[src/rtl/sync_fifo_pkg.sv]
// Shared helpers for the flagged sync FIFO: occupancy arithmetic and threshold range checks.
// Purely combinational; no state.
package sync_fifo_pkg;

    // Modulo 2**ptr_w difference of the extended pointers gives occupancy, wrap included.
    function automatic logic [31:0] fifo_level(input logic [31:0] wr_ptr,
                                               input logic [31:0] rd_ptr,
                                               input int unsigned ptr_w);
        logic [31:0] mask;
        mask = (ptr_w >= 32) ? '1 : ((32'd1 << ptr_w) - 32'd1);
        return (wr_ptr - rd_ptr) & mask;
    endfunction

    function automatic bit af_level_ok(input int unsigned depth, input int unsigned af);
        return (af >= 1) && (af <= depth);
    endfunction

    function automatic bit ae_level_ok(input int unsigned depth, input int unsigned ae);
        return ae <= (depth - 1);
    endfunction

endpackage

[src/rtl/sync_fifo_ram.sv]
// DEPTH x DATA_WIDTH storage, synchronous write, asynchronous read (distributed RAM).
// Zero-latency read; no flow control of its own, contents are never reset.
module sync_fifo_ram #(
    parameter int unsigned DATA_WIDTH = 8,
    parameter int unsigned ADDR_WIDTH = 4
) (
    input  logic                  clk,
    input  logic                  wr_en,
    input  logic [ADDR_WIDTH-1:0] wr_addr,
    input  logic [DATA_WIDTH-1:0] wr_data,
    input  logic [ADDR_WIDTH-1:0] rd_addr,
    output logic [DATA_WIDTH-1:0] rd_data
);

    logic [DATA_WIDTH-1:0] mem [1 << ADDR_WIDTH];

    always_ff @(posedge clk) begin
        if (wr_en) begin
            mem[wr_addr] <= wr_data;
        end
    end

    assign rd_data = mem[rd_addr];

endmodule

[src/rtl/sync_fifo_flagged.sv]
// Single-clock FIFO with registered read port (1-cycle latency), level and threshold flags.
// Back-pressure is flag based: rejected writes/reads set sticky overflow/underflow.
module sync_fifo_flagged
    import sync_fifo_pkg::*;
#(
    parameter int unsigned DATA_WIDTH = 8,
    parameter int unsigned ADDR_WIDTH = 4,
    parameter int unsigned AF_LEVEL   = (1 << ADDR_WIDTH) - 2,
    parameter int unsigned AE_LEVEL   = 2
) (
    input  logic                  clk,
    input  logic                  rst_n,
    input  logic                  flush,
    input  logic                  clr_err,
    input  logic                  wr_en,
    input  logic [DATA_WIDTH-1:0] wr_data,
    input  logic                  rd_en,
    output logic [DATA_WIDTH-1:0] rd_data,
    output logic                  rd_valid,
    output logic [ADDR_WIDTH:0]   level,
    output logic                  full,
    output logic                  empty,
    output logic                  almost_full,
    output logic                  almost_empty,
    output logic                  overflow,
    output logic                  underflow
);

    localparam int unsigned DEPTH = 1 << ADDR_WIDTH;
    localparam int unsigned PTR_W = ADDR_WIDTH + 1;

    if (!af_level_ok(DEPTH, AF_LEVEL)) begin : g_bad_af_level
        $error("sync_fifo_flagged: AF_LEVEL out of range 1..DEPTH");
    end
    if (!ae_level_ok(DEPTH, AE_LEVEL)) begin : g_bad_ae_level
        $error("sync_fifo_flagged: AE_LEVEL out of range 0..DEPTH-1");
    end

    logic [PTR_W-1:0]      wr_ptr;
    logic [PTR_W-1:0]      rd_ptr;
    logic [DATA_WIDTH-1:0] head;
    logic                  rd_accept;
    logic                  wr_accept;
    logic                  ram_we;
    logic                  ov_evt;
    logic                  uf_evt;

    // Every flag decodes from the registered pointers only.
    assign level        = PTR_W'(fifo_level(32'(wr_ptr), 32'(rd_ptr), PTR_W));
    assign empty        = (level == '0);
    assign full         = (level == PTR_W'(DEPTH));
    assign almost_full  = (level >= PTR_W'(AF_LEVEL));
    assign almost_empty = (level <= PTR_W'(AE_LEVEL));

    assign rd_accept = rd_en && !empty;
    assign wr_accept = wr_en && (!full || rd_accept);
    assign ram_we    = wr_accept && !flush;

    // Flush drops requests silently, so it also masks the error events.
    assign ov_evt = !flush && wr_en && !wr_accept;
    assign uf_evt = !flush && rd_en && !rd_accept;

    sync_fifo_ram #(
        .DATA_WIDTH(DATA_WIDTH),
        .ADDR_WIDTH(ADDR_WIDTH)
    ) u_ram (
        .clk     (clk),
        .wr_en   (ram_we),
        .wr_addr (wr_ptr[ADDR_WIDTH-1:0]),
        .wr_data (wr_data),
        .rd_addr (rd_ptr[ADDR_WIDTH-1:0]),
        .rd_data (head)
    );

    always_ff @(posedge clk or negedge rst_n) begin
        if (!rst_n) begin
            wr_ptr   <= '0;
            rd_ptr   <= '0;
            rd_data  <= '0;
            rd_valid <= 1'b0;
        end else if (flush) begin
            wr_ptr   <= '0;
            rd_ptr   <= '0;
            rd_valid <= 1'b0;
        end else begin
            if (wr_accept) begin
                wr_ptr <= wr_ptr + 1'b1;
            end
            if (rd_accept) begin
                rd_ptr  <= rd_ptr + 1'b1;
                rd_data <= head;
            end
            rd_valid <= rd_accept;
        end
    end

    // An error event in the same cycle as clr_err leaves the flag set.
    always_ff @(posedge clk or negedge rst_n) begin
        if (!rst_n) begin
            overflow  <= 1'b0;
            underflow <= 1'b0;
        end else begin
            overflow  <= (overflow && !clr_err) || ov_evt;
            underflow <= (underflow && !clr_err) || uf_evt;
        end
    end

endmodule

[config.mk]
export PLATFORM = asap7
export DESIGN_NAME = sync_fifo_flagged
export DESIGN_NICKNAME = d
export VERILOG_FILES = /design/src/rtl/sync_fifo_pkg.sv /design/src/rtl/sync_fifo_ram.sv /design/src/rtl/sync_fifo_flagged.sv
export SDC_FILE = /design/constraint.sdc
export NUM_CORES = 1
export LEC_CHECK = 0
export BUFFER_PORTS_ARGS = -buffer_cell BUFx2_ASAP7_75t_R
export CAP_MARGIN = 20
export CORE_MARGIN = 0.75
export CORE_UTILIZATION = 45
export CORNER = WC
export CTS_BUF_LIST = BUFx2_ASAP7_75t_R BUFx4_ASAP7_75t_R BUFx8_ASAP7_75t_R
export DETAILED_ROUTE_END_ITERATION = 6
export SLEW_MARGIN = 20
export SYNTH_ARGS = -nofsm -noshare
export SYNTH_HDL_FRONTEND = slang
export SYNTH_SLANG_ARGS = --single-unit
[constraint.sdc]
# times in ps, capacitances in fF
create_clock -name clk -period 990 [get_ports clk]
set_input_delay 0 -clock clk [delete_from_list [all_inputs] [get_ports clk]]
set_output_delay 0 -clock clk [all_outputs]
set_load 10 [all_outputs]
==> impl_metrics.yaml, run 1 <==
global_routing:
  overflow: 0
  grt_pass1_wl_um: 3640
  grt_pass1_vias: 6833
  grt_start_max_net_pins: 87
  grt_usage: 0.0975
synth:
  seq_area_frac_synth: 0.411
  ys_seq_elements: 149
  synth_area_sq_um: 110
  async_flop_share: 0.141
  synthCells: 882
  syn_area_per_cell_sq_um: 0.125
  yosysUniqueCellTypes: 37
  synth-main-ff-cell: "DFFHQNx1"
  yosys_warnings: 1
drt:
  drt-total-wl_um: 2360
  antenna_left: 0
  m2_length_um: 1000
  first_pass_iters: 4
  initialDrtViolationCount: 197
  routedWlPerCell_um: 2.22
  via_per_inst: 7.43
  vias: 7895
  wl_m4_um: 204
  drcViolationCount: 0
  m3_length_um: 1110
clocking:
  clk_latency_ps: 117
  cts_sinks: 149
  cts-root-buf: "BUFx4"
  clockBufferDepth: 2
  htree_levels: 4
  clk_pin_slew_ps: 26
  numCtsBuffers: 17
  cts_tree: "done"
power:
  ir_drop_mv: 1.77
  total_power_uw: 429
  p_per_area_nw_per_um2: 3580
  p_leak_uw: 1.45
place:
  post-place-ws_ps: 165
  place_hpwl_um: 1520
  numPortBuffers: 33
  gp_congestion: 0.574
finish:
  diodes: 0
  drive_above_1_share: 0.330
  area_growth_pct: 8.75
  nFillCells: 1215
  layout.nets: 951
timing:
  finClkSkew_ps: 9.00
  relSlewSlack: 0.161
  drv_slew: 0
  worst_slack_ps: 150
  setup_violations: 0
  fin_tns_setup_ps: 0
  fin_crit_ps: 840
  hold_viol: 0
  fmax_ghz: 1.19
  max_slew.worst_pin.slew_ps: 268
  rsz0062_at_grt: "false"
  period_share: 0.849
min_path:
  hold_class: "input pin to flip-flop"
outcome:
  status: "finished clean"
floorplanning:
  fp.coreArea_sq_um: 240
  die_w_um: 17.1
  dieArea_sq_um: 294
  start_util: 0.459
  std_cell_rows: 57
  dieHeight_um: 17.1
  ioPinCount: 34
flow_run:
  drv_cap: 0
critical_path:
  crit_required_ps: 1084
  start_kind: "flip-flop"
  arrival_ps: 934
  critPathKind: "flip-flop to flip-flop"
  crit_fanout: 36
  worstSetupEndpointType: "flip-flop"
## kinds of logic (layout without fill, tap and decap cells)
family	after synthesis	after routing	synth area share
other	1	21	0.000397
adder cells (fa/ha/maj)	1	1	0.00185
flip-flops	149	149	0.411
AO/OA/AOI/OAI	272	272	0.262
XOR/XNOR	6	6	0.00900
buffers and inverters	178	225	0.0950
AND/OR/NAND/NOR	275	275	0.220
## cell type report
cell class | instances | area [sq um] | share of cell area
multi-input combinational | 554 | 54.4 | 0.454
sequential | 149 | 45.3 | 0.378
timing repair buffer | 91 | 6.78 | 0.0566
inverter | 102 | 4.56 | 0.0381
tap | 114 | 3.32 | 0.0277
clock buffer | 18 | 3.08 | 0.0257
clock inverter | 14 | 1.49 | 0.0124
tie | 21 | 0.919 | 0.00767
## critical path: stages, from the launching register on
cell and delay (ps):
DFFASRHQNx1 106, INVx2 63, NAND2x1 31, FAx1 76, XNOR2x1 53, XNOR2x2 72, NOR3x1 23, OA21x2 75
AOI211x1 40, BUFx2 111, NAND2x1 97, AO21x2 53
## metal layers
metal  track usage  vias to the layer above  share of wire
M1               -                     3014              -
M2           0.242                     4421           0.42
M3           0.190                      423           0.47
M4          0.0228                       37          0.086
M5          0.0213                        0          0.017
M6               0                        0              0
M7               0                        -              0
## flip-flops by register name, summed over array words and instances (netlist names)
register   count
u_ram.mem    128
rd_data        8
rd_ptr         5
wr_ptr         5
overflow       1
rd_valid       1
underflow      1
## final timing paths
kind                       cells past startpoint  slack, ps                       from                        end
setup reg to reg                              11        150      rd_ptr[0]$_DFFE_PN0P_  u_ram.mem[4][5]$_DFFE_PP_
max in group asynchronous                      6        929                      rst_n      rd_ptr[0]$_DFFE_PN0P_
setup / recovery                              11        150      rd_ptr[0]$_DFFE_PN0P_  u_ram.mem[4][5]$_DFFE_PP_
min in group asynchronous                      6         13                      rst_n      wr_ptr[2]$_DFFE_PN0P_
hold / removal                                 5          7                 wr_data[6]  u_ram.mem[1][6]$_DFFE_PP_
hold reg to reg                                2         97  u_ram.mem[1][1]$_DFFE_PP_  u_ram.mem[1][1]$_DFFE_PP_
## power by group
part	total (uW)	switching (uW)	internal [uW]	leakage, uW
clock	110	56.8	52.9	0.0785
sequential	176	9.54	166	0.450
combinational	144	83.7	59.1	0.919
## placed cells by master (no fill, tap or decap), types with 3 or more instances in the layout
| cell type | instances |
|---|---|
| DFFASRHQNx1 | 21 |
| OR2x2 | 3 |
| NOR2x1 | 15 |
| AOI21x1 | 21 |
| NAND2x1 | 151 |
| OR3x1 | 33 |
| AOI211x1 | 4 |
| TIEHIx1 | 21 |
| XOR2x2 | 3 |
| AND2x2 | 10 |
| DFFHQNx1 | 128 |
| INVx2 | 3 |
| AO21x1 | 72 |
| BUFx2 | 87 |
| OAI21x1 | 4 |
| OA21x2 | 83 |
| OA211x2 | 66 |
| AND3x1 | 58 |
| INVx5 | 3 |
| INVx3 | 7 |
| AO21x2 | 14 |
| INVx1 | 97 |
| BUFx8 | 17 |
| INVx4 | 4 |
## Yosys cell counts, types with 2 or more instances
library cell | count | area [sq um]
XNOR2x1 | 2 | 0.350
OA21x2 | 83 | 8.47
XOR2x2 | 3 | 0.481
OAI21x1 | 4 | 0.467
AND3x1 | 58 | 5.07
AOI211x1 | 4 | 0.700
AND4x1 | 2 | 0.204
INVx1 | 97 | 4.24
AO21x1 | 72 | 6.30
BUFx4f | 2 | 0.233
NOR2x1 | 15 | 1.31
AND2x2 | 10 | 0.875
BUFx2 | 55 | 4.01
AOI21x1 | 21 | 2.45
OR3x1 | 33 | 2.89
DFFASRHQNx1 | 21 | 7.96
AO21x2 | 14 | 1.43
OA211x2 | 66 | 7.70
INVx3 | 2 | 0.146
DFFHQNx1 | 128 | 37.3
BUFx3 | 19 | 1.66
NAND2x1 | 151 | 13.2
INVx2 | 3 | 0.175
OR2x2 | 3 | 0.262
AO32x1 | 2 | 0.233
## through the flow
step | area, sq um | hold WS [ps] | std cells | utilization
2_1_floorplan | 111 | -28.2 | 902 | -
3_3_place_gp | 112 | 30.4 | 980 | 0.464
3_5_place_dp | 112 | 31.2 | 980 | 0.464
4_1_cts | 120 | 1.28 | 1060 | 0.498
5_1_grt | 120 | 1.67 | 1063 | 0.499
6_report | 120 | 6.87 | 1063 | 0.499
## timing repair
| item | in CTS | in global routing |
|---|---|---|
| hold buffers | 48 | 1 |
| setup buffers | 0 | 0 |
| resized for setup | 0 | 0 |
| hold endpoints to repair | 162 | 3 |
No activity file was read; power rests on OpenSTA's default activity.
==> run 2, diff against run 1 <==
PLACE_DENSITY = 0.66   (was unset)
clock period = 740 ps   (was 990 ps; I/O delays follow)
==> impl_metrics.yaml, run 2 (synthesis results as in run 1) <==
global_routing:
  grt_pass1_wl_um: 3700
  grt_start_max_net_pins: 87
  grt_pass1_vias: 6926
  overflow: 0
  grt_usage: 0.100
critical_path:
  arrival_ps: 811
  max_stage_delay_ps: 115
  crit_required_ps: 834
  cp.depth: 12
  critPathKind: "flip-flop to flip-flop"
  start_kind: "flip-flop"
  reg2reg_depth: 12
  cp_num_buf_inv: 3
  crit_fanout: 34
  worstSetupEndpointType: "flip-flop"
  cp_top_family: "compound AO/OA/AOI/OAI gates"
  crit_slowest_cell: "DFFASRHQNx1"
  path_cells: "INVx4, NAND2x2, FAx1, BUFx3, NOR2x1, AO221x1, AND3x1, OA21x2, AOI211x1, BUFx6f, AND2x2, AO21x1"
clocking:
  cts_tree: "done"
  htree_levels: 4
  cts_sinks: 149
  clk_pin_slew_ps: 28
  clk_latency_ps: 118
  cts-root-buf: "BUFx4"
  numCtsBuffers: 17
  clockBufferDepth: 2
power:
  total_power_uw: 574
  p_per_area_nw_per_um2: 4750
  p_leak_uw: 1.48
  ir_drop_mv: 2.37
finish:
  drive_above_1_share: 0.343
  diodes: 0
  final_common_cell: "NAND2x1"
  area_growth_pct: 9.74
  post-route-util: 0.503
  largest_registers: "u_ram.mem x128, rd_data x8"
  final_cell_mix: "NAND2x1, DFFHQNx1, BUFx2"
  layout.nets: 967
  top_register: "u_ram.mem"
  largest_reg_flops: 128
floorplanning:
  start_util: 0.459
  fp.coreArea_sq_um: 240
  dieHeight_um: 17.1
  dieArea_sq_um: 294
  die_w_um: 17.1
  ioPinCount: 34
  std_cell_rows: 57
timing:
  setup_violations: 0
  rsz0062_at_grt: "false"
  finClkSkew_ps: 7.81
  relSlewSlack: 0.247
  fin_tns_setup_ps: 0
  fmax_ghz: 1.39
  hold_viol: 0
  worst_slack_ps: 22.9
  max_slew.worst_pin.slew_ps: 241
  fin_crit_ps: 717
  drv_slew: 0
  period_share: 0.969
drt:
  wl_m4_um: 209
  via_per_inst: 7.31
  top_layer: "M5"
  first_pass_iters: 4
  drcViolationCount: 0
  m2_length_um: 982
  initialDrtViolationCount: 183
  drt-total-wl_um: 2410
  antenna_left: 0
  vias: 7888
  m3_length_um: 1180
  routedWlPerCell_um: 2.24
place:
  post-place-ws_ps: 57.7
  place_hpwl_um: 1440
  gp_congestion: 0.558
  numPortBuffers: 33
min_path:
  hold_class: "input pin to flip-flop"
  min_path_cells: 5
outcome:
  status: "finished clean"
flow_run:
  drv_cap: 0
-- run 2: changes by cell type in the layout (fill, tap and decap cells not counted), sizes merged --
cell and change:
BUF +19, INV -2, CKINVDC -1
-- run 2: timing repair --
item / CTS / global route
setup buffers: 0 / 1
resized for setup: 0 / 1
hold endpoints to repair: 162 / 0
setup endpoints to repair: 0 / 1
hold buffers: 47 / 0
-- run 2: area by class of cell --
type / instances / area (sq um)
multi-input combinational: 554 / 54.4
inverter: 102 / 4.61
tap: 114 / 3.32
tie: 21 / 0.919
clock buffer: 21 / 3.40
fill: 1250 / 119
sequential: 149 / 45.3
clock inverter: 11 / 0.948
timing repair buffer: 107 / 7.99
-- run 2: per-stage QoR --
step / instances / hold slack [ps] / area, sq um
global placement: 999 / 31.3 / 113
finish: 1079 / 5.63 / 121
detailed placement: 999 / 32.4 / 113
CTS: 1078 / 2.89 / 121
global route: 1079 / 2.97 / 121
floorplan: 902 / -28.2 / 111
-- run 2: report_power, final --
| part | internal (uW) | switching, uW | leakage [uW] |
|---|---|---|---|
| sequential | 222 | 11.9 | 0.450 |
| clock | 74.0 | 72.0 | 0.0781 |
| combinational | 80.3 | 112 | 0.950 |
| total | 376 | 196 | 1.48 |
-- run 2: worst paths after layout --
kind | start | end | slack, ps
setup / recovery | rd_ptr[0]$_DFFE_PN0P_ | u_ram.mem[5][4]$_DFFE_PP_ | 23
hold / removal | wr_data[3] | u_ram.mem[3][3]$_DFFE_PP_ | 6
setup reg to reg | rd_ptr[0]$_DFFE_PN0P_ | u_ram.mem[5][4]$_DFFE_PP_ | 23
hold reg to reg | u_ram.mem[0][5]$_DFFE_PP_ | u_ram.mem[0][5]$_DFFE_PP_ | 97
max in group asynchronous | rst_n | rd_ptr[4]$_DFFE_PN0P_ | 676
min in group asynchronous | rst_n | rd_data[1]$_DFFE_PN0P_ | 14
-- run 2: tightest hold or removal path, cell delays in order --
cell	delay (ps)
BUFx2	23
BUFx2	27
BUFx2	39
AND3x1	29
AO21x1	26
-- run 2: routing by layer --
metal  up-vias  global-route usage
M1        3047                   -
M2        4386               0.243
M3         424               0.201
M4          31              0.0220
M5           0              0.0206
M6           0                   0
M7           -                   0
==> run 3, diff against run 2 <==
CORE_ASPECT_RATIO = 0.7   (was unset)
SYNTH_HIERARCHICAL = 1   (was unset)
SYNTH_MINIMUM_KEEP_SIZE = 0   (was unset)
==> impl_metrics.yaml, run 3 <==
outcome:
  status: "finished clean"
synth:
  synth_top_area_frac: 0.335
  synth_area_sq_um: 112
  syn_area_per_cell_sq_um: 0.132
  synth_area_leader_cell: "DFFHQNx1"
  synth_most_common_cell: "NAND2x1"
  synth-main-ff-cell: "DFFHQNx1"
  synthTopCellsByCount: "NAND2x1, DFFHQNx1, OA21x2, INVx1, OA211x2"
  yosys_warnings: 33
  synth_area_leaders: "DFFHQNx1, NAND2x1, OA21x2"
  async_flop_share: 0.141
  seq_area_frac_synth: 0.406
  ys_seq_elements: 149
  yosysUniqueCellTypes: 39
  synthCells: 846
timing:
  relSlewSlack: 0.246
  finClkSkew_ps: 7.65
  rsz0062_at_grt: "false"
  hold_viol: 0
  fin_crit_ps: 714
  drv_slew: 0
  fmax_ghz: 1.40
  period_share: 0.964
  setup_violations: 0
  fin_tns_setup_ps: 0
  max_slew.worst_pin.slew_ps: 241
critical_path:
  max_stage_delay_ps: 94
  start_kind: "flip-flop"
  worstSetupEndpointType: "flip-flop"
  crit_slowest_cell: "DFFASRHQNx1"
  arrival_ps: 807
  cpMostUsedCell: "NAND2x1"
  crit_required_ps: 834
  crit_fanout: 16
  path_cells: "INVx2, NAND2x1, FAx1, BUFx2, NAND2x1, AO221x1, AO32x2, NOR2x1, AO21x1, NOR2x1, NAND2x1, OR4x1, BUFx5, NAND2x1, OA21x2"
  critPathKind: "flip-flop to flip-flop"
floorplanning:
  start_util: 0.458
  die_w_um: 20.3
  ioPinCount: 34
  dieArea_sq_um: 298
  std_cell_rows: 48
  dieHeight_um: 14.7
  fp.coreArea_sq_um: 244
drt:
  antenna_left: 0
  drcViolationCount: 0
  via_per_inst: 7.40
  routedWlPerCell_um: 2.16
  vias: 7558
  wl_m4_um: 212
  m3_length_um: 928
  drt-total-wl_um: 2210
  m2_length_um: 1030
  first_pass_iters: 4
  initialDrtViolationCount: 239
finish:
  diodes: 0
  largest_registers: "u_ram/mem x128, rd_data x8"
  drive_above_1_share: 0.417
  final_cell_mix: "NAND2x1, DFFHQNx1, OA21x2"
  layout.nets: 927
  post-route-util: 0.489
  nFillCells: 1207
  top_register: "u_ram/mem"
  largest_reg_flops: 128
  ff_latch_area_sq_um: 45.3
  multi_input_comb_area_sq_um: 52.7
  area_growth_pct: 6.67
  final_common_cell: "NAND2x1"
clocking:
  cts_tree: "done"
  clk_pin_slew_ps: 28
  clockBufferDepth: 2
  numCtsBuffers: 17
  clk_latency_ps: 117
  cts-root-buf: "BUFx4"
  cts_sinks: 149
  cts_setup_buffers: 0
  htree_levels: 4
place:
  place_hpwl_um: 1470
  gp_congestion: 0.576
  numPortBuffers: 33
power:
  total_power_uw: 624
  p_leak_uw: 1.41
  ir_drop_mv: 1.69
  p_per_area_nw_per_um2: 5250
global_routing:
  top_usage_layer: "M2"
  grt_pass1_vias: 6266
  grt_start_max_net_pins: 86
  grt_util_m4: 0.0245
  use_m3: 0.153
  grt_pass1_wl_um: 3330
  grt_use_m2: 0.251
  overflow: 0
  grt_usage: 0.0914
min_path:
  hold_class: "input pin to flip-flop"
flow_run:
  drv_cap: 0
-- run 3: cell count changes after synthesis, moves of 19 or more --
| cell | previous run | this run |
|---|---|---|
| AND3x1 | 58 | 10 |
| AO21x1 | 72 | 36 |
| BUFx6f | 0 | 32 |
| BUFx2 | 55 | 26 |
| OR3x1 | 33 | 5 |
| NAND2x1 | 151 | 174 |
| NOR2x1 | 15 | 36 |
| AOI21x1 | 21 | 2 |
-- run 3: path summary, 6_finish.rpt --
kind                                                  from                         end  slack (ps)  cells past startpoint
worst max-delay path                 rd_ptr[0]$_DFFE_PN0P_   u_ram/mem[1][7]$_DFFE_PP_          26                     15
worst min-delay path                            wr_data[0]   u_ram/mem[2][0]$_DFFE_PP_          10                      4
worst max register to register       rd_ptr[0]$_DFFE_PN0P_   u_ram/mem[1][7]$_DFFE_PP_          26                     15
worst min register to register  u_ram/mem[13][1]$_DFFE_PP_  u_ram/mem[13][1]$_DFFE_PP_          98                      2
max in group asynchronous                            rst_n      rd_data[5]$_DFFE_PN0P_         669                      6
min in group asynchronous                            rst_n       wr_ptr[4]$_DFFE_PN0P_          19                      6
-- run 3: critical path, delay by kind of cell (launching register included) --
family / cells / cell delay [ps]
AND/OR/NAND/NOR: 7 / 233
buffers and inverters: 3 / 124
flip-flops: 1 / 94
adder cells (fa/ha/maj): 1 / 48
AO/OA/AOI/OAI: 4 / 181
-- run 3: what timing repair did --
action,CTS,global route
hold buffers,37,0
gates resized for setup,0,0
endpoints found under the hold margin,161,0
-- run 3: metrics by stage --
step | hold slack (ps) | setup slack, ps | instances | area [sq um]
global placement | 31.4 | 46.1 | 950 | 112
floorplan | -28.2 | -16.2 | 866 | 114
CTS | 5.78 | 36.1 | 1021 | 119
detailed placement | 31.4 | 40.7 | 952 | 112
finish | 9.64 | 26.4 | 1021 | 119
global route | 2.49 | 7.81 | 1021 | 119
-- run 3: cell families (layout without fill, tap and decap cells) --
kind of cell	Yosys count	after routing	share of synthesized area
flip-flops	149	149	0.406
other	1	21	0.000392
AO/OA/AOI/OAI	241	241	0.234
buffers and inverters	177	236	0.127
XOR/XNOR	8	8	0.0115
adder cells (fa/ha/maj)	1	1	0.00183
AND/OR/NAND/NOR	269	269	0.219
-- run 3: where the power goes --
group	leakage, uW	total (uW)	switching (uW)	internal, uW
registers	0.469	249	19.8	229
logic	0.860	228	121	107
clock network	0.0793	147	76.1	71.0
-- run 3: final cells by class --
class / count / share of cell area
Multi-Input combinational cell: 519 / 0.443
Sequential cell: 149 / 0.381
Timing Repair Buffer: 102 / 0.0687
Inverter: 102 / 0.0398
Clock buffer: 18 / 0.0259
Tap cell: 96 / 0.0235
Clock inverter: 14 / 0.0109
Tie cell: 21 / 0.00772
-- run 3: layer usage --
| layer | vias to the layer above | part of all wire |
|---|---|---|
| M7 | - | 0 |
| M6 | 0 | 0 |
| M5 | 0 | 0.016 |
| M4 | 46 | 0.096 |
| M3 | 433 | 0.42 |
| M2 | 4176 | 0.47 |
| M1 | 2903 | - |
